The PDK used here is ASAP7 with modified .lib files: the timing, capacitance and power values were changed, while the .lef, .gds and wire RC files are unchanged. All results below are for the modified .lib, and differ from what the original PDK gives.

[src/rtl/dma_pkg.sv]
// Shared DMA types: read-streamer state encoding, error report record and
// the 4 KiB burst boundary helper.
package dma_pkg;

    localparam int DMA_ADDR_W      = 32;
    localparam int DMA_4K_BOUNDARY = 4096;

    typedef enum logic [2:0] {
        ST_IDLE  = 3'd0,
        ST_CHECK = 3'd1,
        ST_ISSUE = 3'd2,
        ST_DRAIN = 3'd3,
        ST_DONE  = 3'd4
    } dma_rd_st_t;

    typedef enum logic [1:0] {
        DMA_ERR_NONE = 2'd0,
        DMA_ERR_RD   = 2'd1,
        DMA_ERR_WR   = 2'd2,
        DMA_ERR_DESC = 2'd3
    } dma_err_src_t;

    typedef struct packed {
        logic                  valid;
        dma_err_src_t          src;
        logic [DMA_ADDR_W-1:0] addr;
    } s_dma_error_t;

    // Bytes from an address offset (within a 4 KiB page) to the next page start.
    function automatic logic [12:0] bytes_to_boundary(input logic [11:0] page_off);
        return 13'(DMA_4K_BOUNDARY) - {1'b0, page_off};
    endfunction

endpackage

[src/rtl/dma_len_fifo.sv]
// Small synchronous FIFO holding the beat count of each outstanding burst.
// An empty FIFO with push and pop in the same cycle passes the data through.
module dma_len_fifo #(
    parameter int DEPTH = 4,
    parameter int WIDTH = 9
) (
    input  logic             clk,
    input  logic             rst,
    input  logic             push,
    input  logic [WIDTH-1:0] push_data,
    input  logic             pop,
    output logic [WIDTH-1:0] pop_data,
    output logic             full,
    output logic             empty
);

    localparam int PW = (DEPTH > 1) ? $clog2(DEPTH) : 1;
    localparam int CW = $clog2(DEPTH + 1);

    logic [WIDTH-1:0] mem [DEPTH];
    logic [PW-1:0]    wr_ptr;
    logic [PW-1:0]    rd_ptr;
    logic [CW-1:0]    count;
    logic             do_push;
    logic             do_pop;
    logic             bypass;

    assign full     = (count == CW'(DEPTH));
    assign empty    = (count == '0);
    assign bypass   = empty & push & pop;
    assign do_push  = push & (~full | pop) & ~bypass;
    assign do_pop   = pop & ~empty;
    assign pop_data = empty ? push_data : mem[rd_ptr];

    // Storage array: data only, no reset needed.
    always_ff @(posedge clk) begin
        if (do_push) mem[wr_ptr] <= push_data;
    end

    // Pointer and occupancy bookkeeping.
    always_ff @(posedge clk or posedge rst) begin
        if (rst) begin
            wr_ptr <= '0;
            rd_ptr <= '0;
            count  <= '0;
        end else begin
            if (do_push) wr_ptr <= (wr_ptr == PW'(DEPTH - 1)) ? '0 : wr_ptr + 1'b1;
            if (do_pop)  rd_ptr <= (rd_ptr == PW'(DEPTH - 1)) ? '0 : rd_ptr + 1'b1;
            case ({do_push, do_pop})
                2'b10:   count <= count + 1'b1;
                2'b01:   count <= count - 1'b1;
                default: count <= count;
            endcase
        end
    end

endmodule

[src/rtl/dma_rd_streamer.sv]
// Read-side DMA streamer: splits a descriptor into AXI read bursts (capped by
// MAX_BURST_LEN and 4 KiB pages), limits outstanding bursts, counts in-order
// responses and reports done plus the first error back to the control FSM.
// Optional performance counters: define DMA_RD_STREAMER_PERF_EN.
module dma_rd_streamer
    import dma_pkg::*;
#(
    parameter int ADDR_WIDTH      = 32,
    parameter int BYTES_WIDTH     = 32,
    parameter int BUS_BYTES       = 8,
    parameter int MAX_BURST_LEN   = 16,
    parameter int MAX_OUTSTANDING = 4
) (
    input  logic                   clk,
    input  logic                   rst,
    input  logic                   stream_valid_i,
    input  logic [ADDR_WIDTH-1:0]  desc_src_addr_i,
    input  logic [BYTES_WIDTH-1:0] desc_num_bytes_i,
    output logic                   stream_done_o,
    output s_dma_error_t           stream_err_o,
    output logic                   req_valid_o,
    input  logic                   req_ready_i,
    output logic [ADDR_WIDTH-1:0]  req_addr_o,
    output logic [7:0]             req_len_o,
    output logic [2:0]             req_size_o,
    input  logic                   rsp_valid_i,
    input  logic                   rsp_err_i
`ifdef DMA_RD_STREAMER_PERF_EN
    ,
    output logic [31:0]            perf_bursts_o,
    output logic [31:0]            perf_stall_o
`endif
);

    localparam int SIZE_LOG2 = $clog2(BUS_BYTES);
    localparam int OUT_W     = $clog2(MAX_OUTSTANDING) + 1;

    dma_rd_st_t             state;
    dma_rd_st_t             state_nxt;
    logic [ADDR_WIDTH-1:0]  cur_addr;
    logic [ADDR_WIDTH-1:0]  rsp_addr;
    logic [BYTES_WIDTH-1:0] rem_beats;
    logic [OUT_W-1:0]       outstanding;
    logic                   err_seen;
    logic                   done_seen;
    logic [12:0]            beats_to_4k;
    logic [8:0]             burst_beats;
    logic [8:0]             pop_beats;
    logic                   fifo_full;
    logic                   fifo_empty;
    logic                   misaligned;
    logic                   req_fire;
    logic                   rsp_active;
    logic                   rsp_err_new;
    logic                   start;

    assign start       = (state == ST_IDLE) & stream_valid_i;
    assign misaligned  = ((desc_src_addr_i & ADDR_WIDTH'(BUS_BYTES - 1)) != '0) |
                         ((desc_num_bytes_i & BYTES_WIDTH'(BUS_BYTES - 1)) != '0);
    assign beats_to_4k = bytes_to_boundary(cur_addr[11:0]) >> SIZE_LOG2;
    assign req_valid_o = (state == ST_ISSUE) & (outstanding < OUT_W'(MAX_OUTSTANDING)) & ~fifo_full;
    assign req_fire    = req_valid_o & req_ready_i;
    assign rsp_active  = ((state == ST_CHECK) | (state == ST_ISSUE) | (state == ST_DRAIN)) &
                         rsp_valid_i & (outstanding != '0) & ~fifo_empty;
    assign rsp_err_new = rsp_active & rsp_err_i & ~err_seen;

    assign req_addr_o    = (state == ST_ISSUE) ? cur_addr : '0;
    assign req_len_o     = (state == ST_ISSUE) ? 8'(burst_beats - 9'd1) : '0;
    assign req_size_o    = 3'(SIZE_LOG2);
    assign stream_done_o = (state == ST_DONE) & ~done_seen;

    // Burst size: smallest of remaining beats, burst cap and beats left in the page.
    always_comb begin
        logic [BYTES_WIDTH-1:0] b;
        b = BYTES_WIDTH'(MAX_BURST_LEN);
        if (BYTES_WIDTH'(beats_to_4k) < b) b = BYTES_WIDTH'(beats_to_4k);
        if (rem_beats < b)                 b = rem_beats;
        burst_beats = 9'(b);
    end

    // First-error report: alignment fault in CHECK, or first failing burst response.
    always_comb begin
        stream_err_o = '0;
        if ((state == ST_CHECK) && misaligned) begin
            stream_err_o.valid = 1'b1;
            stream_err_o.src   = DMA_ERR_RD;
            stream_err_o.addr  = DMA_ADDR_W'(desc_src_addr_i);
        end else if (rsp_err_new) begin
            stream_err_o.valid = 1'b1;
            stream_err_o.src   = DMA_ERR_RD;
            stream_err_o.addr  = DMA_ADDR_W'(rsp_addr);
        end
    end

    // Next-state logic.
    always_comb begin
        state_nxt = state;
        case (state)
            ST_IDLE:  if (stream_valid_i) state_nxt = ST_CHECK;
            ST_CHECK: begin
                if (misaligned || (desc_num_bytes_i == '0)) state_nxt = ST_DONE;
                else                                        state_nxt = ST_ISSUE;
            end
            ST_ISSUE: begin
                if (rsp_active && rsp_err_i)                                 state_nxt = ST_DRAIN;
                else if (req_fire && (rem_beats == BYTES_WIDTH'(burst_beats))) state_nxt = ST_DRAIN;
            end
            ST_DRAIN: if (outstanding == '0) state_nxt = ST_DONE;
            ST_DONE:  if (!stream_valid_i)   state_nxt = ST_IDLE;
            default:  state_nxt = ST_IDLE;
        endcase
    end

    // Control state, beat and outstanding counters.
    always_ff @(posedge clk or posedge rst) begin
        if (rst) begin
            state       <= ST_IDLE;
            rem_beats   <= '0;
            outstanding <= '0;
            err_seen    <= 1'b0;
            done_seen   <= 1'b0;
        end else begin
            state     <= state_nxt;
            done_seen <= (state == ST_DONE);
            if (start) begin
                rem_beats <= desc_num_bytes_i >> SIZE_LOG2;
                err_seen  <= 1'b0;
            end else begin
                if (req_fire)    rem_beats <= rem_beats - BYTES_WIDTH'(burst_beats);
                if (rsp_err_new) err_seen  <= 1'b1;
            end
            case ({req_fire, rsp_active})
                2'b10:   outstanding <= outstanding + 1'b1;
                2'b01:   outstanding <= outstanding - 1'b1;
                default: outstanding <= outstanding;
            endcase
        end
    end

    // Request and response address tracking (data path, not reset).
    always_ff @(posedge clk) begin
        if (start) begin
            cur_addr <= desc_src_addr_i;
            rsp_addr <= desc_src_addr_i;
        end else begin
            if (req_fire)   cur_addr <= cur_addr + (ADDR_WIDTH'(burst_beats) << SIZE_LOG2);
            if (rsp_active) rsp_addr <= rsp_addr + (ADDR_WIDTH'(pop_beats) << SIZE_LOG2);
        end
    end

    dma_len_fifo #(
        .DEPTH (MAX_OUTSTANDING),
        .WIDTH (9)
    ) u_len_fifo (
        .clk       (clk),
        .rst       (rst),
        .push      (req_fire),
        .push_data (burst_beats),
        .pop       (rsp_active),
        .pop_data  (pop_beats),
        .full      (fifo_full),
        .empty     (fifo_empty)
    );

`ifdef DMA_RD_STREAMER_PERF_EN
    function automatic logic [31:0] sat_inc(input logic [31:0] v);
        return (v == '1) ? v : v + 32'd1;
    endfunction

    // Burst and stall counters, restarted for every descriptor.
    always_ff @(posedge clk or posedge rst) begin
        if (rst) begin
            perf_bursts_o <= '0;
            perf_stall_o  <= '0;
        end else if (start) begin
            perf_bursts_o <= '0;
            perf_stall_o  <= '0;
        end else begin
            if (req_fire)                   perf_bursts_o <= sat_inc(perf_bursts_o);
            if (req_valid_o & ~req_ready_i) perf_stall_o  <= sat_inc(perf_stall_o);
        end
    end
`endif

endmodule

[config.mk]
export PLATFORM = asap7
export DESIGN_NAME = dma_rd_streamer
export DESIGN_NICKNAME = d
export VERILOG_FILES = /design/src/rtl/dma_pkg.sv /design/src/rtl/dma_len_fifo.sv /design/src/rtl/dma_rd_streamer.sv
export SDC_FILE = /design/constraint.sdc
export NUM_CORES = 1
export LEC_CHECK = 0
export BUFFER_PORTS_ARGS = -buffer_cell BUFx2_ASAP7_75t_R
export CAP_MARGIN = 40
export CORE_ASPECT_RATIO = 0.7
export CORE_MARGIN = 1
export CORE_UTILIZATION = 25
export CORNER = WC
export DETAILED_ROUTE_END_ITERATION = 10
export SYNTH_ARGS = -nofsm -noshare
export SYNTH_HDL_FRONTEND = slang
export SYNTH_SLANG_ARGS = --single-unit
export WC_NLDM_LIB_FILES = /design/modified/asap7sc7p5t_AO_RVT_SS_nldm_211120.lib /design/modified/asap7sc7p5t_INVBUF_RVT_SS_nldm_220122.lib /design/modified/asap7sc7p5t_OA_RVT_SS_nldm_211120.lib /design/modified/asap7sc7p5t_SIMPLE_RVT_SS_nldm_211120.lib /design/modified/asap7sc7p5t_SEQ_RVT_SS_nldm_220123.lib
[constraint.sdc]
# times in ps, capacitances in fF
create_clock -name clk -period 2290 [get_ports clk]
set_input_delay 0 -clock clk [delete_from_list [all_inputs] [get_ports clk]]
set_output_delay 0 -clock clk [all_outputs]
set_load 5 [all_outputs]
[asap7_excerpts/config.mk]
# Some lines of asap7/config.mk
# A value set with ?= is a default, which the design's own settings replace.
export DONT_USE_CELLS          = *x1p*_ASAP7* *xp*_ASAP7*
export DONT_USE_CELLS          += SDF* ICG*
export PLACE_DENSITY ?= 0.60
export MIN_ROUTING_LAYER       ?= M2
export MIN_CLK_ROUTING_LAYER   ?= M4
export MAX_ROUTING_LAYER       ?= M7
[asap7_excerpts/tech.lef]
# Some lines of asap7/lef/asap7_tech_1x_201209.lef
LAYER M2
  TYPE ROUTING ;
  DIRECTION HORIZONTAL ;
  WIDTH 0.018 ;
  PITCH 0.045 0.036 ;
END M2
LAYER M3
  TYPE ROUTING ;
  DIRECTION VERTICAL ;
  PITCH 0.036 ;
  WIDTH 0.018 ;
END M3
LAYER M4
  TYPE ROUTING ;
  DIRECTION HORIZONTAL ;
  PITCH 0.048 ;
  WIDTH 0.024 ;
END M4
LAYER M5
  TYPE ROUTING ;
  DIRECTION VERTICAL ;
  PITCH 0.048 ;
  WIDTH 0.024 ;
END M5
LAYER M6
  TYPE ROUTING ;
  DIRECTION HORIZONTAL ;
  PITCH 0.064 ;
  WIDTH 0.032 ;
END M6
LAYER M7
  TYPE ROUTING ;
  DIRECTION VERTICAL ;
  PITCH 0.064 ;
  WIDTH 0.032 ;
  TYPE ROUTING ;
  DIRECTION VERTICAL ;
END M7
# Some lines of asap7/lef/asap7sc7p5t_28_R_1x_220121a.lef
SITE asap7sc7p5t
  CLASS CORE ;
  SIZE 0.054 BY 0.270 ;
END asap7sc7p5t
[asap7_excerpts/setRC.tcl]
# Some lines of asap7/setRC.tcl
# kohm/um and fF/um, for estimates until the routed wires are extracted.
set_layer_rc -layer M2 -resistance 4.62311E-02 -capacitance 1.84542E-01
set_layer_rc -layer M3 -resistance 3.63251E-02 -capacitance 1.53955E-01
set_layer_rc -layer M4 -resistance 2.03083E-02 -capacitance 1.89434E-01
set_layer_rc -layer M5 -resistance 1.93005E-02 -capacitance 1.71593E-01
set_layer_rc -layer M6 -resistance 1.18619E-02 -capacitance 1.76146E-01
set_layer_rc -layer M7 -resistance 1.25311E-02 -capacitance 1.47030E-01
set_wire_rc -signal -resistance 3.23151E-02 -capacitance 1.73323E-01
set_wire_rc -clock -resistance 5.13971E-02 -capacitance 1.44549E-01
[asap7_excerpts/modified/cells.lib]
/* modified .lib: these are not the original PDK's values */
/* An excerpt, not the whole library; the values are the modified ones that the flow read. Cells:
   for some kinds of gate, the type with the most instances after synthesis of run 1. It also covers
   part of the worst setup path after synthesis of run 1. Delay tables are given for some arcs of
   that path, cut to the rows and columns near its slews and loads. Of an arc's conditions, only
   those that set its delay on the path are kept. The other tables are samples, cut to their first
   index points. Units and nominal conditions, the same in each file, are given once. Other cells,
   attributes and tables are omitted. */
/* /design/modified/asap7sc7p5t_AO_RVT_SS_nldm_211120.lib (modified) */
library (asap7sc7p5t_AO_RVT_SS_nldm_211120) {
  delay_model : table_lookup;
  capacitive_load_unit (1,ff);
  leakage_power_unit : "1pW";
  time_unit : "1ps";
  voltage_unit : "1V";
  nom_voltage : 0.63;
  lu_table_template (delay_template_7x7_x1) {
    variable_1 : input_net_transition;
    variable_2 : total_output_net_capacitance;
  }
  power_lut_template (power_template_7x7_x1) {
    variable_1 : input_transition_time;
    variable_2 : total_output_net_capacitance;
  }
  cell (AO21x1_ASAP7_75t_R) {
    area : 0.08748;
    leakage_power () {
      value : 2919.89;
    }
    pin (Y) {
      direction : output;
      function : "(A1 * A2) + (B)";
      internal_power () {
        related_pin : "B";
        when : "(!A1 * !A2)";
        rise_power (power_template_7x7_x1) {
          index_1 ("5, 10");
          index_2 ("0.72, 1.44, 2.88");
          values ( \
            "0.0751363, 0.0776012, 0.0794849", \
            "0.0729599, 0.0755201, 0.0775818" \
          );
        }
      }
    }
    pin (A1) {
      direction : input;
      capacitance : 0.488781;
    }
    pin (A2) {
      direction : input;
      capacitance : 0.501839;
    }
    pin (B) {
      direction : input;
      capacitance : 0.502684;
    }
  }
  cell (AO221x1_ASAP7_75t_R) {
    area : 0.1458;
    pin (Y) {
      direction : output;
      function : "(A1 * A2) + (B1 * B2) + (C)";
      timing () {
        related_pin : "C";
        timing_sense : positive_unate;
        timing_type : combinational;
        when : "(A1 * !A2 * !B1 * !B2)";
        cell_rise (delay_template_7x7_x1) {
          index_1 ("20, 40, 80");
          index_2 ("0.72, 1.44");
          values ( \
            "40.2664, 46.9981", \
            "49.3643, 56.1034", \
            "63.1906, 70.1387" \
          );
        }
      }
    }
    pin (A1) {
      direction : input;
      capacitance : 0.415297;
    }
    pin (A2) {
      direction : input;
      capacitance : 0.384435;
    }
    pin (B1) {
      direction : input;
      capacitance : 0.459473;
    }
    pin (B2) {
      direction : input;
      capacitance : 0.428508;
    }
    pin (C) {
      direction : input;
      capacitance : 0.4255;
    }
  }
}
/* /design/modified/asap7sc7p5t_INVBUF_RVT_SS_nldm_220122.lib (modified) */
library (asap7sc7p5t_INVBUF_RVT_SS_nldm_211120) {
  lu_table_template (delay_template_7x7_x1) {
    variable_1 : input_net_transition;
    variable_2 : total_output_net_capacitance;
  }
  power_lut_template (power_template_7x7_x1) {
    variable_1 : input_transition_time;
    variable_2 : total_output_net_capacitance;
  }
  cell (BUFx2_ASAP7_75t_R) {
    area : 0.0729;
    leakage_power () {
      value : 4846.76;
    }
    pin (Y) {
      direction : output;
      function : "A";
      internal_power () {
        related_pin : "A";
        rise_power (power_template_7x7_x1) {
          index_1 ("5, 10");
          index_2 ("1.44, 2.88, 5.76");
          values ( \
            "0.0958538, 0.10022, 0.103636", \
            "0.0945287, 0.0987483, 0.102201" \
          );
        }
      }
    }
    pin (A) {
      direction : input;
      capacitance : 0.49637;
    }
  }
  cell (BUFx3_ASAP7_75t_R) {
    area : 0.08748;
    pin (Y) {
      direction : output;
      function : "A";
      timing () {
        related_pin : "A";
        timing_sense : positive_unate;
        timing_type : combinational;
        cell_fall (delay_template_7x7_x1) {
          index_1 ("20, 40, 80");
          index_2 ("1.44, 2.88");
          values ( \
            "37.0063, 41.1758", \
            "45.5582, 49.6961", \
            "58.5897, 63.1243" \
          );
        }
      }
    }
    pin (A) {
      direction : input;
      capacitance : 0.575953;
    }
  }
  cell (INVx1_ASAP7_75t_R) {
    area : 0.04374;
    leakage_power () {
      value : 1605.25;
    }
    pin (Y) {
      direction : output;
      function : "!A";
      timing () {
        related_pin : "A";
        timing_sense : negative_unate;
        timing_type : combinational;
        cell_rise (delay_template_7x7_x1) {
          index_1 ("5, 10");
          index_2 ("0.72, 1.44, 2.88");
          values ( \
            "7.15394, 10.5288, 17.1927", \
            "8.42796, 11.8261, 18.4976" \
          );
        }
      }
    }
    pin (A) {
      direction : input;
      capacitance : 0.4688;
    }
  }
}
/* /design/modified/asap7sc7p5t_OA_RVT_SS_nldm_211120.lib (modified) */
library (asap7sc7p5t_OA_RVT_SS_nldm_211120) {
  lu_table_template (delay_template_7x7_x1) {
    variable_1 : input_net_transition;
    variable_2 : total_output_net_capacitance;
  }
  cell (OA211x2_ASAP7_75t_R) {
    area : 0.11664;
    leakage_power () {
      value : 3075.27;
    }
    pin (Y) {
      direction : output;
      function : "(A1 * B * C) + (A2 * B * C)";
    }
    pin (A1) {
      direction : input;
      capacitance : 0.407266;
    }
    pin (A2) {
      direction : input;
      capacitance : 0.433263;
    }
    pin (B) {
      direction : input;
      capacitance : 0.328448;
    }
    pin (C) {
      direction : input;
      capacitance : 0.33764;
    }
  }
  cell (OAI21x1_ASAP7_75t_R) {
    area : 0.11664;
    pin (Y) {
      direction : output;
      function : "(!A1 * !A2) + (!B)";
      timing () {
        related_pin : "A1";
        timing_sense : negative_unate;
        timing_type : combinational;
        cell_rise (delay_template_7x7_x1) {
          index_1 ("40, 80, 160");
          index_2 ("2.88, 5.76, 11.52");
          values ( \
            "32.0933, 47.0264, 76.642", \
            "41.6675, 57.8324, 87.169", \
            "54.1657, 75.3473, 108.708" \
          );
        }
      }
    }
    pin (A1) {
      direction : input;
      capacitance : 0.925416;
    }
    pin (A2) {
      direction : input;
      capacitance : 0.78693;
    }
    pin (B) {
      direction : input;
      capacitance : 1.0508;
    }
  }
}
/* /design/modified/asap7sc7p5t_SIMPLE_RVT_SS_nldm_211120.lib (modified) */
library (asap7sc7p5t_SIMPLE_RVT_SS_nldm_211120) {
  lu_table_template (delay_template_7x7_x1) {
    variable_1 : input_net_transition;
    variable_2 : total_output_net_capacitance;
  }
  cell (AND3x1_ASAP7_75t_R) {
    area : 0.08748;
    leakage_power () {
      value : 1869.67;
    }
    pin (Y) {
      direction : output;
      function : "(A * B * C)";
    }
    pin (A) {
      direction : input;
      capacitance : 0.482828;
    }
    pin (B) {
      direction : input;
      capacitance : 0.449797;
    }
    pin (C) {
      direction : input;
      capacitance : 0.449102;
    }
  }
  cell (AND3x4_ASAP7_75t_R) {
    area : 0.20412;
    pin (Y) {
      direction : output;
      function : "(A * B * C)";
      timing () {
        related_pin : "B";
        timing_sense : positive_unate;
        timing_type : combinational;
        cell_rise (delay_template_7x7_x1) {
          index_1 ("20, 40, 80");
          index_2 ("2.88, 5.76, 11.52");
          values ( \
            "51.956, 59.8283, 73.0256", \
            "58.1398, 65.9815, 79.1078", \
            "68.6539, 76.6831, 90.0875" \
          );
        }
      }
    }
    pin (A) {
      direction : input;
      capacitance : 0.818093;
    }
    pin (B) {
      direction : input;
      capacitance : 0.781123;
    }
    pin (C) {
      direction : input;
      capacitance : 0.809161;
    }
  }
  cell (FAx1_ASAP7_75t_R) {
    area : 0.20412;
    pin (CON) {
      direction : output;
      function : "(!A * !B) + (!A * !CI) + (!B * !CI)";
      timing () {
        related_pin : "B";
        timing_sense : negative_unate;
        timing_type : combinational;
        when : "(!A * CI)";
        cell_rise (delay_template_7x7_x1) {
          index_1 ("5, 10, 20");
          index_2 ("1.44, 2.88");
          values ( \
            "28.6661, 41.6025", \
            "29.4761, 42.484", \
            "31.3897, 44.6477" \
          );
        }
      }
    }
    pin (SN) {
      direction : output;
      function : "(A * B * !CI) + (A * !B * CI) + (!A * B * CI) + (!A * !B * !CI)";
    }
    pin (A) {
      direction : input;
      capacitance : 1.34514;
    }
    pin (B) {
      direction : input;
      capacitance : 1.47182;
    }
    pin (CI) {
      direction : input;
      capacitance : 1.11688;
    }
  }
  cell (MAJx2_ASAP7_75t_R) {
    area : 0.13122;
    leakage_power () {
      value : 5623.46;
    }
    pin (Y) {
      direction : output;
      function : "(A * B) + (A * C) + (B * C)";
    }
    pin (A) {
      direction : input;
      capacitance : 0.444704;
    }
    pin (B) {
      direction : input;
      capacitance : 0.836984;
    }
    pin (C) {
      direction : input;
      capacitance : 0.706097;
    }
  }
  cell (NAND2x1_ASAP7_75t_R) {
    area : 0.08748;
    leakage_power () {
      value : 1764.43;
    }
    pin (Y) {
      direction : output;
      function : "(!A) + (!B)";
      timing () {
        related_pin : "A";
        timing_sense : negative_unate;
        timing_type : combinational;
        cell_rise (delay_template_7x7_x1) {
          index_1 ("5, 10");
          index_2 ("0.72, 1.44, 2.88");
          values ( \
            "11.6241, 15.3099, 22.5263", \
            "12.9009, 16.6184, 23.8647" \
          );
        }
      }
    }
    pin (A) {
      direction : input;
      capacitance : 0.952646;
    }
    pin (B) {
      direction : input;
      capacitance : 0.952177;
    }
  }
  cell (NOR2x1_ASAP7_75t_R) {
    area : 0.08748;
    leakage_power () {
      value : 2312.83;
    }
    pin (Y) {
      direction : output;
      function : "(!A * !B)";
      timing () {
        related_pin : "A";
        timing_sense : negative_unate;
        timing_type : combinational;
        cell_rise (delay_template_7x7_x1) {
          index_1 ("5, 10");
          index_2 ("0.72, 1.44");
          values ( \
            "10.3191, 13.7602", \
            "11.5268, 14.9934" \
          );
        }
      }
    }
    pin (A) {
      direction : input;
      capacitance : 0.761566;
    }
    pin (B) {
      direction : input;
      capacitance : 0.77408;
    }
  }
  cell (OR2x2_ASAP7_75t_R) {
    area : 0.08748;
    pin (Y) {
      direction : output;
      function : "(A) + (B)";
      timing () {
        related_pin : "B";
        timing_sense : positive_unate;
        timing_type : combinational;
        cell_rise (delay_template_7x7_x1) {
          index_1 ("20, 40, 80");
          index_2 ("1.44, 2.88, 5.76");
          values ( \
            "25.6423, 30.0733, 38.1477", \
            "31.4068, 35.8215, 43.8718", \
            "40.1467, 44.7499, 52.8768" \
          );
        }
      }
    }
    pin (A) {
      direction : input;
      capacitance : 0.473034;
    }
    pin (B) {
      direction : input;
      capacitance : 0.486821;
    }
  }
  cell (OR3x1_ASAP7_75t_R) {
    area : 0.08748;
    leakage_power () {
      value : 2211.2;
    }
    pin (Y) {
      direction : output;
      function : "(A) + (B) + (C)";
    }
    pin (A) {
      direction : input;
      capacitance : 0.549179;
    }
    pin (B) {
      direction : input;
      capacitance : 0.510903;
    }
    pin (C) {
      direction : input;
      capacitance : 0.511424;
    }
  }
  cell (TIEHIx1_ASAP7_75t_R) {
    area : 0.04374;
    leakage_power () {
      value : 2.47146;
    }
    pin (H) {
      direction : output;
      function : "1";
    }
  }
  cell (XNOR2x2_ASAP7_75t_R) {
    area : 0.16038;
    leakage_power () {
      value : 7051.91;
    }
    pin (Y) {
      direction : output;
      function : "(A * B) + (!A * !B)";
      timing () {
        related_pin : "A";
        timing_sense : positive_unate;
        timing_type : combinational;
        when : "B";
        cell_rise (delay_template_7x7_x1) {
          index_1 ("5, 10");
          index_2 ("1.44, 2.88, 5.76");
          values ( \
            "34.1595, 40.4636, 51.356", \
            "35.5771, 41.8835, 52.777" \
          );
        }
      }
    }
    pin (A) {
      direction : input;
      capacitance : 0.685665;
    }
    pin (B) {
      direction : input;
      capacitance : 0.652681;
    }
  }
}
/* /design/modified/asap7sc7p5t_SEQ_RVT_SS_nldm_220123.lib (modified) */
library (asap7sc7p5t_SEQ_RVT_SS_nldm_220123) {
  lu_table_template (delay_template_7x7) {
    variable_1 : input_net_transition;
    variable_2 : total_output_net_capacitance;
  }
  power_lut_template (passive_power_template_7x1) {
    variable_1 : input_transition_time;
  }
  cell (DFFHQNx1_ASAP7_75t_R) {
    area : 0.2916;
    leakage_power () {
      value : 5603.87;
    }
    pin (QN) {
      direction : output;
      function : "IQN";
      timing () {
        related_pin : "CLK";
        timing_sense : non_unate;
        timing_type : rising_edge;
        cell_fall (delay_template_7x7) {
          index_1 ("5, 10");
          index_2 ("2.88, 5.76, 11.52");
          values ( \
            "96.6525, 117.025, 150.408", \
            "98.6017, 118.98, 152.357" \
          );
        }
      }
    }
    pin (CLK) {
      direction : input;
      capacitance : 0.379642;
      internal_power () {
        when : "(!D * !QN)";
        fall_power (passive_power_template_7x1) {
          index_1 ("5, 10, 20");
          values ( \
            "0.528023, 0.525563, 0.520769" \
          );
        }
      }
    }
    pin (D) {
      direction : input;
      capacitance : 0.446017;
    }
    ff (IQN,IQNN) {
      clocked_on : "CLK";
      next_state : "!D";
    }
  }
}
(results with the modified .lib)
# --- The excerpt's cells in the synthesized netlist of run 1 ---
synth_cell_usage:
  columns: ["cell", "count", "area_um2"]
  rows:
  - ["BUFx2", 128, 9.331]
  - ["INVx1", 104, 4.549]
  - ["AO21x1", 84, 7.348]
  - ["NAND2x1", 82, 7.173]
  - ["DFFHQNx1", 81, 23.620]
  - ["NOR2x1", 78, 6.823]
  - ["AND3x1", 57, 4.986]
  - ["OA211x2", 55, 6.415]
  - ["OR3x1", 50, 4.374]
  - ["XNOR2x2", 30, 4.811]
  - ["AO221x1", 28, 4.082]
  - ["OAI21x1", 28, 3.266]
  - ["OR2x2", 23, 2.012]
  - ["MAJx2", 9, 1.181]
  - ["FAx1", 4, 0.816]
  - ["BUFx3", 2, 0.175]
  - ["AND3x4", 1, 0.204]
  - ["TIEHIx1", 1, 0.044]
  - ["other types (24)", 307, 47.516]
  - ["all cells", 1152, 138.729]

# --- Slew, load and delay along the worst setup path after synthesis of run 1 ---
# No wires, ideal clock.
synth_launch:
  path_type: "register to register"
  launch_clk_at_ps: 0.0
synth_path_arcs:
  columns: ["cell", "arc", "edge_in_out", "in_slew_ps", "fanout", "load_fF", "arc_delay_ps"]
  rows:
  - ["DFFHQNx1", "CLK to QN", "rise to fall", 0.0, 7, 5.78, 115.2]
  - ["OR5x1", "A to Y", "fall to fall", 87.5, 1, 1.10, 66.2]
  - ["BUFx6f", "A to Y", "fall to fall", 26.0, 10, 6.89, 43.5]
  - ["AOI21x1", "B to Y", "fall to rise", 23.4, 6, 3.88, 53.7]
  - ["AO21x2", "A1 to Y", "rise to rise", 86.1, 3, 1.85, 63.2]
  - ["AND4x2", "A to Y", "rise to rise", 30.6, 4, 2.91, 74.4]
  - ["AOI21x1", "A1 to Y", "rise to fall", 44.4, 5, 2.71, 43.1]
  - ["OAI21x1", "A1 to Y", "fall to rise", 51.1, 7, 3.72, 39.2]
  - ["AOI21x1", "A2 to Y", "rise to fall", 56.3, 8, 5.99, 62.3]
  - ["AO21x1", "A2 to Y", "fall to fall", 87.5, 1, 0.58, 60.7]
  - ["BUFx3", "A to Y", "fall to fall", 21.3, 2, 2.18, 39.7]
  - ["FAx1", "B to CON", "fall to rise", 18.6, 3, 2.02, 36.4]
  - ["OR3x1", "B to Y", "rise to rise", 65.3, 1, 0.43, 28.3]
  - ["AO221x1", "B2 to Y", "rise to rise", 10.9, 2, 0.90, 47.5]
  - ["AND4x1", "C to Y", "rise to rise", 31.9, 2, 0.98, 60.7]
  - ["OR2x2", "B to Y", "rise to rise", 31.9, 1, 1.10, 28.0]
  - ["BUFx6f", "A to Y", "rise to rise", 12.6, 10, 6.12, 34.0]
  - ["AND3x4", "B to Y", "rise to rise", 25.5, 5, 2.05, 51.4]
  - ["AND5x1", "E to Y", "rise to rise", 24.1, 1, 0.42, 72.6]
  - ["AO221x1", "C to Y", "rise to rise", 26.1, 1, 0.58, 41.7]
  - ["BUFx3", "A to Y", "rise to rise", 25.8, 1, 0.45, 32.6]
synth_path_end:
  arrival_time_ps: 1094.3
  required_time_ps: 2260.2
  slack_ps: 1165.9

(results with the modified .lib)
==> summary.md, run 1 <==
| Metric | Value |
|---|---|
| Outcome | complete, no violations |
| Fraction of layout cells with a size suffix above 1 | 40.66% |
| Most common cell after layout, fill and taps aside | BUFx2 |
| Final Util | 30.70% |
| Vias in the first global route | 10900 |
| Fin Setup TNS | 0 ps |
| Post-Route WL | 4.121 mm |
| Cell Rows | 72 |
| Worst setup SP type | flip-flop |
| Placed inst area | 147.7 µm² |
| Final Max Tran Viols | 0 |
| Final Skew | 12.72 ps |
| # fillers | 2538 |
| Critical Path Max Stage Delay | 128 ps |
| Total power | 0.4038 mW |
| Starting DRT DRC Count | 389 |
| Power per Cell Area | 2410 nW/µm² |
| Synth Cell Area | 138.7 µm² |
| Hold crit path type | in -> async |
| Max Fclk | 827.5 MHz |
| Post-DRT Antenna Nets | 0 |
| Max-Cap Viols | 0 |
| Post-route non-filler standard cell count | 1615 |
| Critical Path RT | 2409 ps |
| Post-synth ARST share | 36.72% |
| Die area | 654.6 µm² |
| Final setup margin | 1082 ps |
| Post-Place Cells | 1404 |
| Num Clock Sinks | 128 |
| Worst skew pair latency | 146 ps |
| Relative slew slack | 18.66% |
| CORE AREA | 545.9 µm² |
| CP dominant cell by count | AOI21x1 |
| Worst-path cell chain | OR5x1, AOI21x1, AO21x2, AND4x2, AOI21x1, OAI21x1, AOI21x1, AO21x1, FAx1, OR3x1, AO221x1, AND4x1, OR2x2, AND3x4, AND5x1, AO221x1, BUFx2 |
| VDD IR-drop max | 0.0007853 V |
| Crit-path slowest cell | DFFHQNx1 |
| Crit Path Max Fanout | 10 |
| Top FF cell, synth | DFFHQNx1 |
| Endpoint class of the critical path | flip-flop |
| Die width | 30.16 µm |
| Clock buffer depth | 2 |
| Hold Violations, Final | 0 |
| DR vias/cell | 7.624 |
| # Post-CTS Setup Buffers | 0 |
| IO buf count | 145 |
| H-tree depth | 4 |
| Synth Area per Inst | 0.1204 µm² |
| All-layer global routing usage | 7.430% |
| Setup-failing EPs final | 0 |
| Sequential cell area | 41.44 µm² |
| Setup CP Type | reg -> reg |
| R2R Setup Slk | 1082 ps |
| Synthesized flop and latch total | 128 |
| Vert. Die Dim | 21.71 µm |
| Total grt overflow | 0 |
| Final nets | 1495 |
| Layout area overhead | 20.80% |
| First-pass DRT Iterations | 4 |
| First-pass GRT wire length | 6.108 mm |
| Yosys Warn Count | 1 |
| Worst path arrival time | 1328 ps |
| Initial core utilization | 25.41% |
| Leakage power | 3754 nW |
| Pre-CTS setup slack | 1125 ps |
| Number of placed I/O pins | 150 |
| RSZ-0062 raised after global routing | no |
| # diodes | 0 |
| Avg WL per Cell | 2.552 µm |
| DRC errors left | 0 |
| Detail Placement HPWL | 2.984 mm |
| Tcrit/Tclk final | 52.77% |
| Register area share after synthesis | 29.87% |
| Tmin final | 1208 ps |
| Cell variety after synth | 42 |
| Post-Layout Inst Area | 167.6 µm² |
| Syn Inst Count | 1152 |
| Worst-path clk slew | 25 ps |
| Area of the multi-input gates | 82.61 µm² |
| Root buffer cell | BUFx8 |
| CTS Hold Bufs | 179 |
| Placer congestion estimate | 0.5696 |
| Largest net degree at the start of global routing | 66 |
| Hold slack | 1.192 ps |
| TritonCTS buffer count | 17 |
| Vias | 12310 |
| CTS tree | built |
| Tightest Pin Transition | 260.3 ps |
| Most frequent cells in the layout | BUFx2 (323), INVx1 (103), AO21x1 (83) |
state kept, by name (all words and copies together) (netlist names):
register	cells
u_len_fifo.rd_ptr	2
u_len_fifo.count	3
rsp_addr	31
done_seen	1
u_len_fifo.mem	20
state	3
err_seen	1
u_len_fifo.wr_ptr	2
outstanding	3
rem_beats	32
cur_addr	30
cell type report:
cell class	instances	share of cell area, %
clock buffers	17	3.167
clock inverters	15	0.8613
inverters	104	2.723
multi-input cells	784	49.30
flip-flops and latches	128	24.73
well taps	181	3.149
tie cells	51	1.331
repair buffers	335	14.75
report_power, final:
group / internal (mW) / switching, mW
logic: 0.0983 / 0.112
clock network: 0.0301 / 0.0257
registers: 0.105 / 0.0289
kinds of logic after synthesis:
logic type,synth area share [%]
flip-flops,29.87
other,0.06306
adder cells (fa/ha/maj),1.440
AND/OR/NAND/NOR,27.99
AO/OA/AOI/OAI,26.30
XOR/XNOR,3.815
buffers and inverters,10.53
worst paths after layout:
check                                                  to  cells after the start                           start
max                                rsp_addr[20]$_DFFE_PP_                     17           cur_addr[7]$_DFFE_PP_
min                             rem_beats[10]$_DFFE_PP0P_                      6                             rst
max reg2reg                        rsp_addr[20]$_DFFE_PP_                     17           cur_addr[7]$_DFFE_PP_
min reg2reg                u_len_fifo.mem[2][3]$_DFFE_PP_                      1  u_len_fifo.mem[2][3]$_DFFE_PP_
max in group asynchronous            err_seen$_DFFE_PP0P_                      6                             rst
min in group clk                   rsp_addr[11]$_DFFE_PP_                      4             desc_src_addr_i[11]
synthesized netlist by cell type (4+ instances only):
master,n,share of area [%]
BUFx2,128,6.7
INVx1,104,3.3
AO21x1,84,5.3
NAND2x1,82,5.2
DFFHQNx1,81,17
NOR2x1,78,4.9
AND3x1,57,3.6
OA211x2,55,4.6
OR3x1,50,3.2
DFFASRHQNx1,47,13
AND2x2,42,2.6
AO32x1,40,3.4
AND4x1,36,2.6
OA21x2,34,2.5
XNOR2x2,30,3.5
AO221x1,28,2.9
OAI21x1,28,2.4
OR2x2,23,1.5
AOI21x1,22,1.8
OR4x1,21,1.5
AND5x1,12,1.0
OR5x1,11,0.92
AOI211x1,9,1.1
MAJx2,9,0.85
AO222x2,7,0.88
FAx1,4,0.59
NAND3x1,4,0.46
routing by layer:
metal	routed length, µm	GRT usage [%]	part of all wire [%]
M7	0	0	0
M6	0	0	0
M5	106	1.535	2.6
M4	488	2.441	12
M3	1853	13.85	45
M2	1672	18.50	41
critical path: cells and delay by family (launching register included):
family                   cells  cell delay (ps)
adder cells (fa/ha/maj)      1               44
flip-flops                   1              128
buffers and inverters        1               37
AND/OR/NAND/NOR              7              471
AO/OA/AOI/OAI                8              498
Power figures use the tool's default switching activity.
==> run 2: changes to the inputs <==
--- a/config.mk
+++ b/config.mk
@@ -5,6 +5,7 @@
 export SDC_FILE = /design/constraint.sdc
 export NUM_CORES = 1
 export LEC_CHECK = 0
+export ABC_AREA = 1
 export BUFFER_PORTS_ARGS = -buffer_cell BUFx2_ASAP7_75t_R
 export CAP_MARGIN = 40
 export CORE_ASPECT_RATIO = 0.7
==> constraint.sdc (replaced) <==
# times in ps, capacitances in fF
create_clock -name clk -period 1040 [get_ports clk]
set_input_delay 0 -clock clk [delete_from_list [all_inputs] [get_ports clk]]
set_output_delay 0 -clock clk [all_outputs]
set_load 5 [all_outputs]
(results with the modified .lib)
==> run 2 against run 1 <==
Effect of this change: total power is 110% higher; first-iteration DRC count is 32% lower; final cell count is 15% higher; area after synthesis is 8.4% higher; sequential power is 110% higher; sequential cell count stayed put; global-route usage is 0.22 points lower; highest routed layer unchanged.
==> summary.md, run 2 <==
| Metric | Value |
|---|---|
| Root buffer cell | BUFx8 |
| Top FF cell, synth | DFFHQNx1 |
| IO buf count | 145 |
| Vias in the first global route | 11770 |
| CP dominant cell by count | INVx1 |
| Placer congestion estimate | 0.5618 |
| Relative slew slack | 21.51% |
| Fraction of layout cells with a size suffix above 1 | 34.51% |
| Number of placed I/O pins | 150 |
| RSZ-0062 raised after global routing | no |
| Largest register by flop count | rem_beats |
| # Post-CTS Setup Buffers | 0 |
| VDD IR-drop max | 0.001402 V |
| Vert. Die Dim | 22.52 µm |
| CORE AREA | 592.7 µm² |
| M4 WL | 397 µm |
| Endpoint class of the critical path | output port |
| Worst path arrival time | 876 ps |
| Max reg flops | 32 |
| Final Skew | 11.46 ps |
| Most frequent cells in the layout | BUFx2 (331), NOR2x1 (225), INVx1 (191) |
| CP Launch Point | u_len_fifo.count[0]$_DFFE_PP0P_ |
| Starting DRT DRC Count | 263 |
| Num Clock Sinks | 128 |
| Detail Placement HPWL | 3.175 mm |
| Final nets | 1727 |
| # fillers | 2827 |
| Power per Cell Area | 4641 nW/µm² |
| Commonest cells in the synthesized netlist | NOR2x1 (225), INVx1 (193), AO21x1 (113) |
| Total power | 0.8611 mW |
| Post-DRT Antenna Nets | 0 |
| Critical Path RT | 1040 ps |
| Synth top area share | 15.70% |
| Area contributors post-synth | DFFHQNx1 (16%), NOR2x1 (13%), DFFASRHQNx1 (12%) |
| Total grt overflow | 0 |
| Most common cell after layout, fill and taps aside | BUFx2 |
| Yosys Warn Count | 1 |
| Initial core utilization | 25.38% |
| Synth area leader | DFFHQNx1 |
| Post-synth ARST share | 36.72% |
| Worst r2r src | cur_addr[10]$_DFFE_PP_ |
| First-pass DRT Iterations | 4 |
| Post-Route WL | 4.206 mm |
| H-tree depth | 4 |
| Max-Cap Viols | 0 |
| Avg WL per Cell | 2.269 µm |
| Vias | 12630 |
| Wire length on M3 | 1.941 mm |
| Post-route non-filler standard cell count | 1854 |
| Worst-path cell chain | INVx1, NOR2x1, INVx1, NOR2x1, INVx1, AND5x1, AND3x1, BUFx2, INVx1, NAND2x1, AND2x2, BUFx2 |
| Critical Path Max Stage Delay | 114 ps |
| Worst setup SP type | flip-flop |
| Pre-CTS setup slack | 248.6 ps |
| Die width | 31.32 µm |
| Tmin final | 876.3 ps |
| CTS Hold Bufs | 187 |
| All-layer global routing usage | 7.207% |
| Fin Setup TNS | 0 ps |
| Leakage power | 4087 nW |
| Area of the multi-input gates | 95.06 µm² |
| Layout area overhead | 23.34% |
| Hold Violations, Final | 0 |
| First-pass GRT wire length | 6.330 mm |
| Synth Area per Inst | 0.1146 µm² |
| DR vias/cell | 6.810 |
| Setup-failing EPs final | 0 |
| Outcome | complete, no violations |
| Sequential cell area | 41.44 µm² |
| Tcrit/Tclk final | 84.26% |
| TritonCTS buffer count | 17 |
| Hold crit path type | in -> reg |
| Cell variety after synth | 44 |
| Register area share after synthesis | 27.54% |
| Final Util | 31.31% |
| Wl on M2 | 1.755 mm |
| Worst-path clk slew | 23 ps |
| Largest net degree at the start of global routing | 48 |
| CTS tree | built |
| # diodes | 0 |
| Clock buffer depth | 2 |
| Synth Cell Area | 150.4 µm² |
| Final setup margin | 163.7 ps |
| Cell Rows | 75 |
| Final Max Tran Viols | 0 |
| Worst skew pair latency | 144 ps |
| Min-delay src | desc_num_bytes_i[16] |
| Setup CP Type | reg -> out |
| Max Fclk | 1141 MHz |
| DRC errors left | 0 |
| Crit Path Max Fanout | 29 |
| Syn Inst Count | 1313 |
| Crit-path slowest cell | NAND2x1 |
| Die area | 705.4 µm² |
| Post-Place Cells | 1635 |
| Tightest Pin Transition | 251.2 ps |
| Top Registers | rem_beats: 32 flops, rsp_addr: 31 flops, cur_addr: 30 flops |
| Top-count cell post-synth | NOR2x1 |
| Synthesized flop and latch total | 128 |
[run 2: cell types whose count changed in the layout (fill, tap and decap cells not counted), moves of 25 or more]
cell / change
AO32x1: -39
OAI21x1: +79
OR3x1: -31
OA211x2: -50
AO21x1: +30
OA21x2: +36
AND4x1: -29
NOR2x1: +147
XNOR2x2: -25
INVx1: +88
XOR2x2: +34
[run 2: report_power, final]
part           switching, mW  internal (mW)  leakage, nW
Clock                 0.0543         0.0753          387
Sequential            0.0586          0.226          638
Combinational          0.232          0.211         3060
[run 2: kinds of logic (layout without fill, tap and decap cells)]
kind of cell / count (synthesis) / count (layout) / share of synthesized area [%]
and+or+nand+nor: 526 / 526 / 33.62
DFF: 128 / 128 / 27.54
adders and majority gates: 5 / 5 / 0.6300
other: 2 / 51 / 0.05815
buffers and inverters: 266 / 570 / 9.207
xor gates and xnor gates: 44 / 44 / 4.710
AOI/OAI and AO/OA: 342 / 342 / 24.23
[run 2: final timing paths]
kind	to	slack, ps	depth (start not counted)
worst min-delay path	rem_beats[13]$_DFFE_PP0P_	5	5
min in group asynchronous	rem_beats[10]$_DFFE_PP0P_	9	6
worst max-delay path	stream_err_o[31]	164	12
max in group asynchronous	outstanding[0]$_DFFE_PP0P_	967	6
worst min register to register	err_seen$_DFFE_PP0P_	83	1
worst max register to register	cur_addr[20]$_DFFE_PP_	245	25
[run 2: metal layers]
layer / track usage (%) / vias to the layer above / part of all wire (%)
M3: 13.92 / 674 / 46
M6: 0 / 0 / 0
M7: 0 / - / 0
M1: - / 4865 / -
M5: 1.484 / 0 / 2.6
M2: 17.62 / 6954 / 42
M4: 2.102 / 133 / 9.4
[run 2: final cells by class]
type,count,share of cell area [%]
Multi-Input combinational cell,917,51.23
Sequential cell,128,22.33
Timing Repair Buffer,340,13.49
Inverter,198,4.762
Clock buffer,23,3.457
Tap cell,188,2.955
Tie cell,51,1.202
Clock inverter,9,0.5658
[run 2: critical path, delay by kind of cell (launching register included)]
family        cells  cell delay [ps]
simple gates      6              381
buf+inv           6              224
flops             1              112
[run 2: metrics by stage]
step / cell area, µm² / hold WS (ps)
6_report: 185.5 / 5.117
5_1_grt: 185.5 / 0.1247
4_1_cts: 185.5 / 0.7265
3_5_place_dp: 164.4 / 49.34
3_3_place_gp: 164.4 / 49.33
2_1_floorplan: 152.6 / 14.42
==> run 3: changes to the inputs <==
==> constraint.sdc (replaced) <==
# times in ps, capacitances in fF
create_clock -name clk -period 820 [get_ports clk]
set_input_delay 0 -clock clk [delete_from_list [all_inputs] [get_ports clk]]
set_output_delay 0 -clock clk [all_outputs]
set_load 5 [all_outputs]
(results with the modified .lib)
==> run 3 against run 2 <==
Effect of this change: utilization is 0.42 points higher; via count grew 0.55%; sequential share of layout area shrank 0.28 points; clock power rose by 19%; register-to-register slack worse by 190 ps; non-clock buffer count is 24 higher; first-iteration DRC count up 1.5%; sequential cell count unchanged; global-route usage barely moved; final cell count increased by 1.3%; sequential power increased by 25%; critical path type unchanged; largest cell class unchanged; largest power group unchanged.
==> summary.md, run 3 (same netlist as run 2, synthesis figures left out) <==
| Metric | Value |
|---|---|
| Final Max Tran Viols | 0 |
| IO buf count | 145 |
| Tmin final | 788.1 ps |
| # diodes | 0 |
| Root buffer cell | BUFx8 |
| Final nets | 1752 |
| Total grt overflow | 0 |
| Hold crit path type | in -> reg |
| Switching power | 0.4439 mW |
| Largest register by flop count | rem_beats |
| Critical Path RT | 820 ps |
| Total power | 1.092 mW |
| First-pass DRT Iterations | 4 |
| DRC errors left | 0 |
| Outcome | complete, no violations |
| Most frequent cells in the layout | BUFx2 (329), NOR2x1 (224), INVx1 (190) |
| Gate power share | 53.1% |
| Crit-path slowest cell | DFFHQNx1 |
| Detail Placement HPWL | 3.181 mm |
| Tcrit/Tclk final | 96.12% |
| DR vias/cell | 6.756 |
| Post-Route WL | 4.207 mm |
| Hold slack | 6.913 ps |
| Relative slew slack | 25.75% |
| Number of placed I/O pins | 150 |
| P_int | 0.6440 mW |
| Buf/Inv on CP | 4 |
| Vias in the first global route | 11640 |
| Setup-failing EPs final | 0 |
| Vert. Die Dim | 22.52 µm |
| Placed inst area | 164.9 µm² |
| H-tree depth | 4 |
| Final Skew | 14.58 ps |
| Cell Rows | 75 |
| Stages on worst setup path | 19 |
| TritonCTS buffer count | 17 |
| Post-DRT Antenna Nets | 0 |
| Crit Path Max Fanout | 6 |
| CORE AREA | 592.7 µm² |
| R2R Setup Slk | 59 ps |
| Placer congestion estimate | 0.5669 |
| Fraction of layout cells with a size suffix above 1 | 35.84% |
| Endpoint class of the critical path | output port |
| Leakage power | 4191 nW |
| Setup crit end | req_len_o[6] |
| Vias | 12700 |
| Post-Layout Inst Area | 188.0 µm² |
| Hold Violations, Final | 0 |
| CTS tree | built |
| Layout area overhead | 24.98% |
| Reg2reg end | cur_addr[20]$_DFFE_PP_ |
| Initial core utilization | 25.38% |
| Largest net degree at the start of global routing | 44 |
| Clock buffer depth | 2 |
| Clock share of power | 14.2% |
| VDD IR-drop max | 0.001767 V |
| Worst R2R Path Depth | 25 |
| Starting DRT DRC Count | 267 |
| Worst skew pair latency | 145 ps |
| Critical Path Max Stage Delay | 116 ps |
| Sequential share of power | 32.7% |
| Worst-path clk slew | 24 ps |
| Die width | 31.32 µm |
| Most common cell after layout, fill and taps aside | BUFx2 |
| CP Launch Point | cur_addr[3]$_DFFE_PP_ |
| Sw frac | 40.64% |
| Worst path arrival time | 788 ps |
| First-pass GRT wire length | 6.317 mm |
| Num Clock Sinks | 128 |
| Top Registers | rem_beats: 32 flops, rsp_addr: 31 flops, cur_addr: 30 flops |
| Max-Cap Viols | 0 |
| Worst-path cell chain | NAND2x1, NOR2x1, NAND2x1, NAND2x1, NOR2x2, INVx4, NAND2x2, OAI21x1, INVx2, NOR2x2, OAI21x1, NAND2x2, OAI21x1, INVx2, NOR2x1, AND2x2, AND3x1, AND2x4, BUFx3 |
| All-layer global routing usage | 7.196% |
| Die area | 705.4 µm² |
| Max reg flops | 32 |
| Max Fclk | 1269 MHz |
| Setup CP Type | reg -> out |
| Worst setup SP type | flip-flop |
| Avg WL per Cell | 2.239 µm |
| Tightest Pin Transition | 237.6 ps |
| Worst r2r src | cur_addr[3]$_DFFE_PP_ |
| Cell family with most CP delay | simple AND/OR/NAND/NOR gates |
| Power per Cell Area | 5809 nW/µm² |
==> run 3: cell types whose count changed in the layout (fill, tap and decap cells not counted), sizes merged <==
cell / before / now
BUF: 363 / 381
CKINVDC: 1 / 3
INV: 206 / 210
NAND2: 104 / 105
==> run 3: layer usage <==
metal	wire (µm)	GRT usage, %
M6	0	0
M7	0	0
M2	1714	17.55
M3	1922	13.65
M5	118	1.615
M4	451	2.327
==> run 3: power by group through the flow <==
stage               clock (mW)  combinational [mW]  sequential, mW
finish                   0.155               0.580           0.357
global route             0.162               0.612           0.362
CTS                      0.157               0.578           0.356
detailed placement           0               0.546           0.363
global placement             0               0.541           0.363
floorplan                    0               0.488           0.352
==> run 3: worst register-to-register path: stages, from the launching register on <==
cell and delay, ps:
DFFHQNx1 116, NAND2x1 49, NOR2x1 21, NAND2x1 21
NAND2x1 19, NOR2x2 15, INVx4 11, NAND2x2 11
OAI21x1 20, INVx2 12, NOR2x2 12, OAI21x1 42
NAND2x2 28, NAND2x1 20, OAI21x1 24, BUFx3 45
FAx1 37, MAJx2 32, OAI21x1 15, OAI21x1 66
NAND3x1 43, NOR2x1 22, INVx1 12, NAND2x1 13
NAND2x1 12, OAI21x1 13
==> run 3: repair_timing <==
action | 4_1_cts | 5_1_grt
hold buffers | 189 | 0
pin swaps | 4 | 6
resized for setup | 10 | 8
endpoints found under the setup margin | 34 | 27
gates cloned | 0 | 1
setup buffers | 10 | 7
hold endpoints to repair | 142 | 0
==> run 3: how the worst min path moves through the flow <==
stage | from | end | slack (ps) | cells after the start
6_report | desc_num_bytes_i[16] | rem_beats[13]$_DFFE_PP0P_ | 7 | 5
5_1_grt | desc_src_addr_i[3] | cur_addr[3]$_DFFE_PP_ | 2 | 6
4_1_cts | desc_num_bytes_i[16] | rem_beats[13]$_DFFE_PP0P_ | 0.4 | 5
3_5_place_dp | rst | rem_beats[7]$_DFFE_PP0P_ | 41 | 2
3_3_place_gp | rst | rem_beats[7]$_DFFE_PP0P_ | 40 | 2
2_1_floorplan | desc_num_bytes_i[21] | rem_beats[18]$_DFFE_PP0P_ | 14 | 3
==> run 3: layout make-up <==
type	instances	area (µm²)
well taps	188	5.482
multi-input cells	918	95.50
fillers	2823	404.7
clock inverters	15	1.968
tie cells	51	2.231
inverters	198	8.850
flip-flops and latches	128	41.45
repair buffers	364	27.22
clock buffers	17	5.307
==> run 3: through the flow <==
| stage | setup TNS, ps | util (%) | worst slack (ps) | cells |
|---|---|---|---|---|
| global route | -0.3479 | 31.72 | -0.3479 | 1879 |
| floorplan | 0 | - | 97.59 | 1362 |
| CTS | 0 | 31.57 | 4.662 | 1871 |
| global placement | 0 | 27.82 | 78.34 | 1641 |
| detailed placement | 0 | 27.82 | 61.99 | 1641 |
| finish | 0 | 31.72 | 31.85 | 1879 |
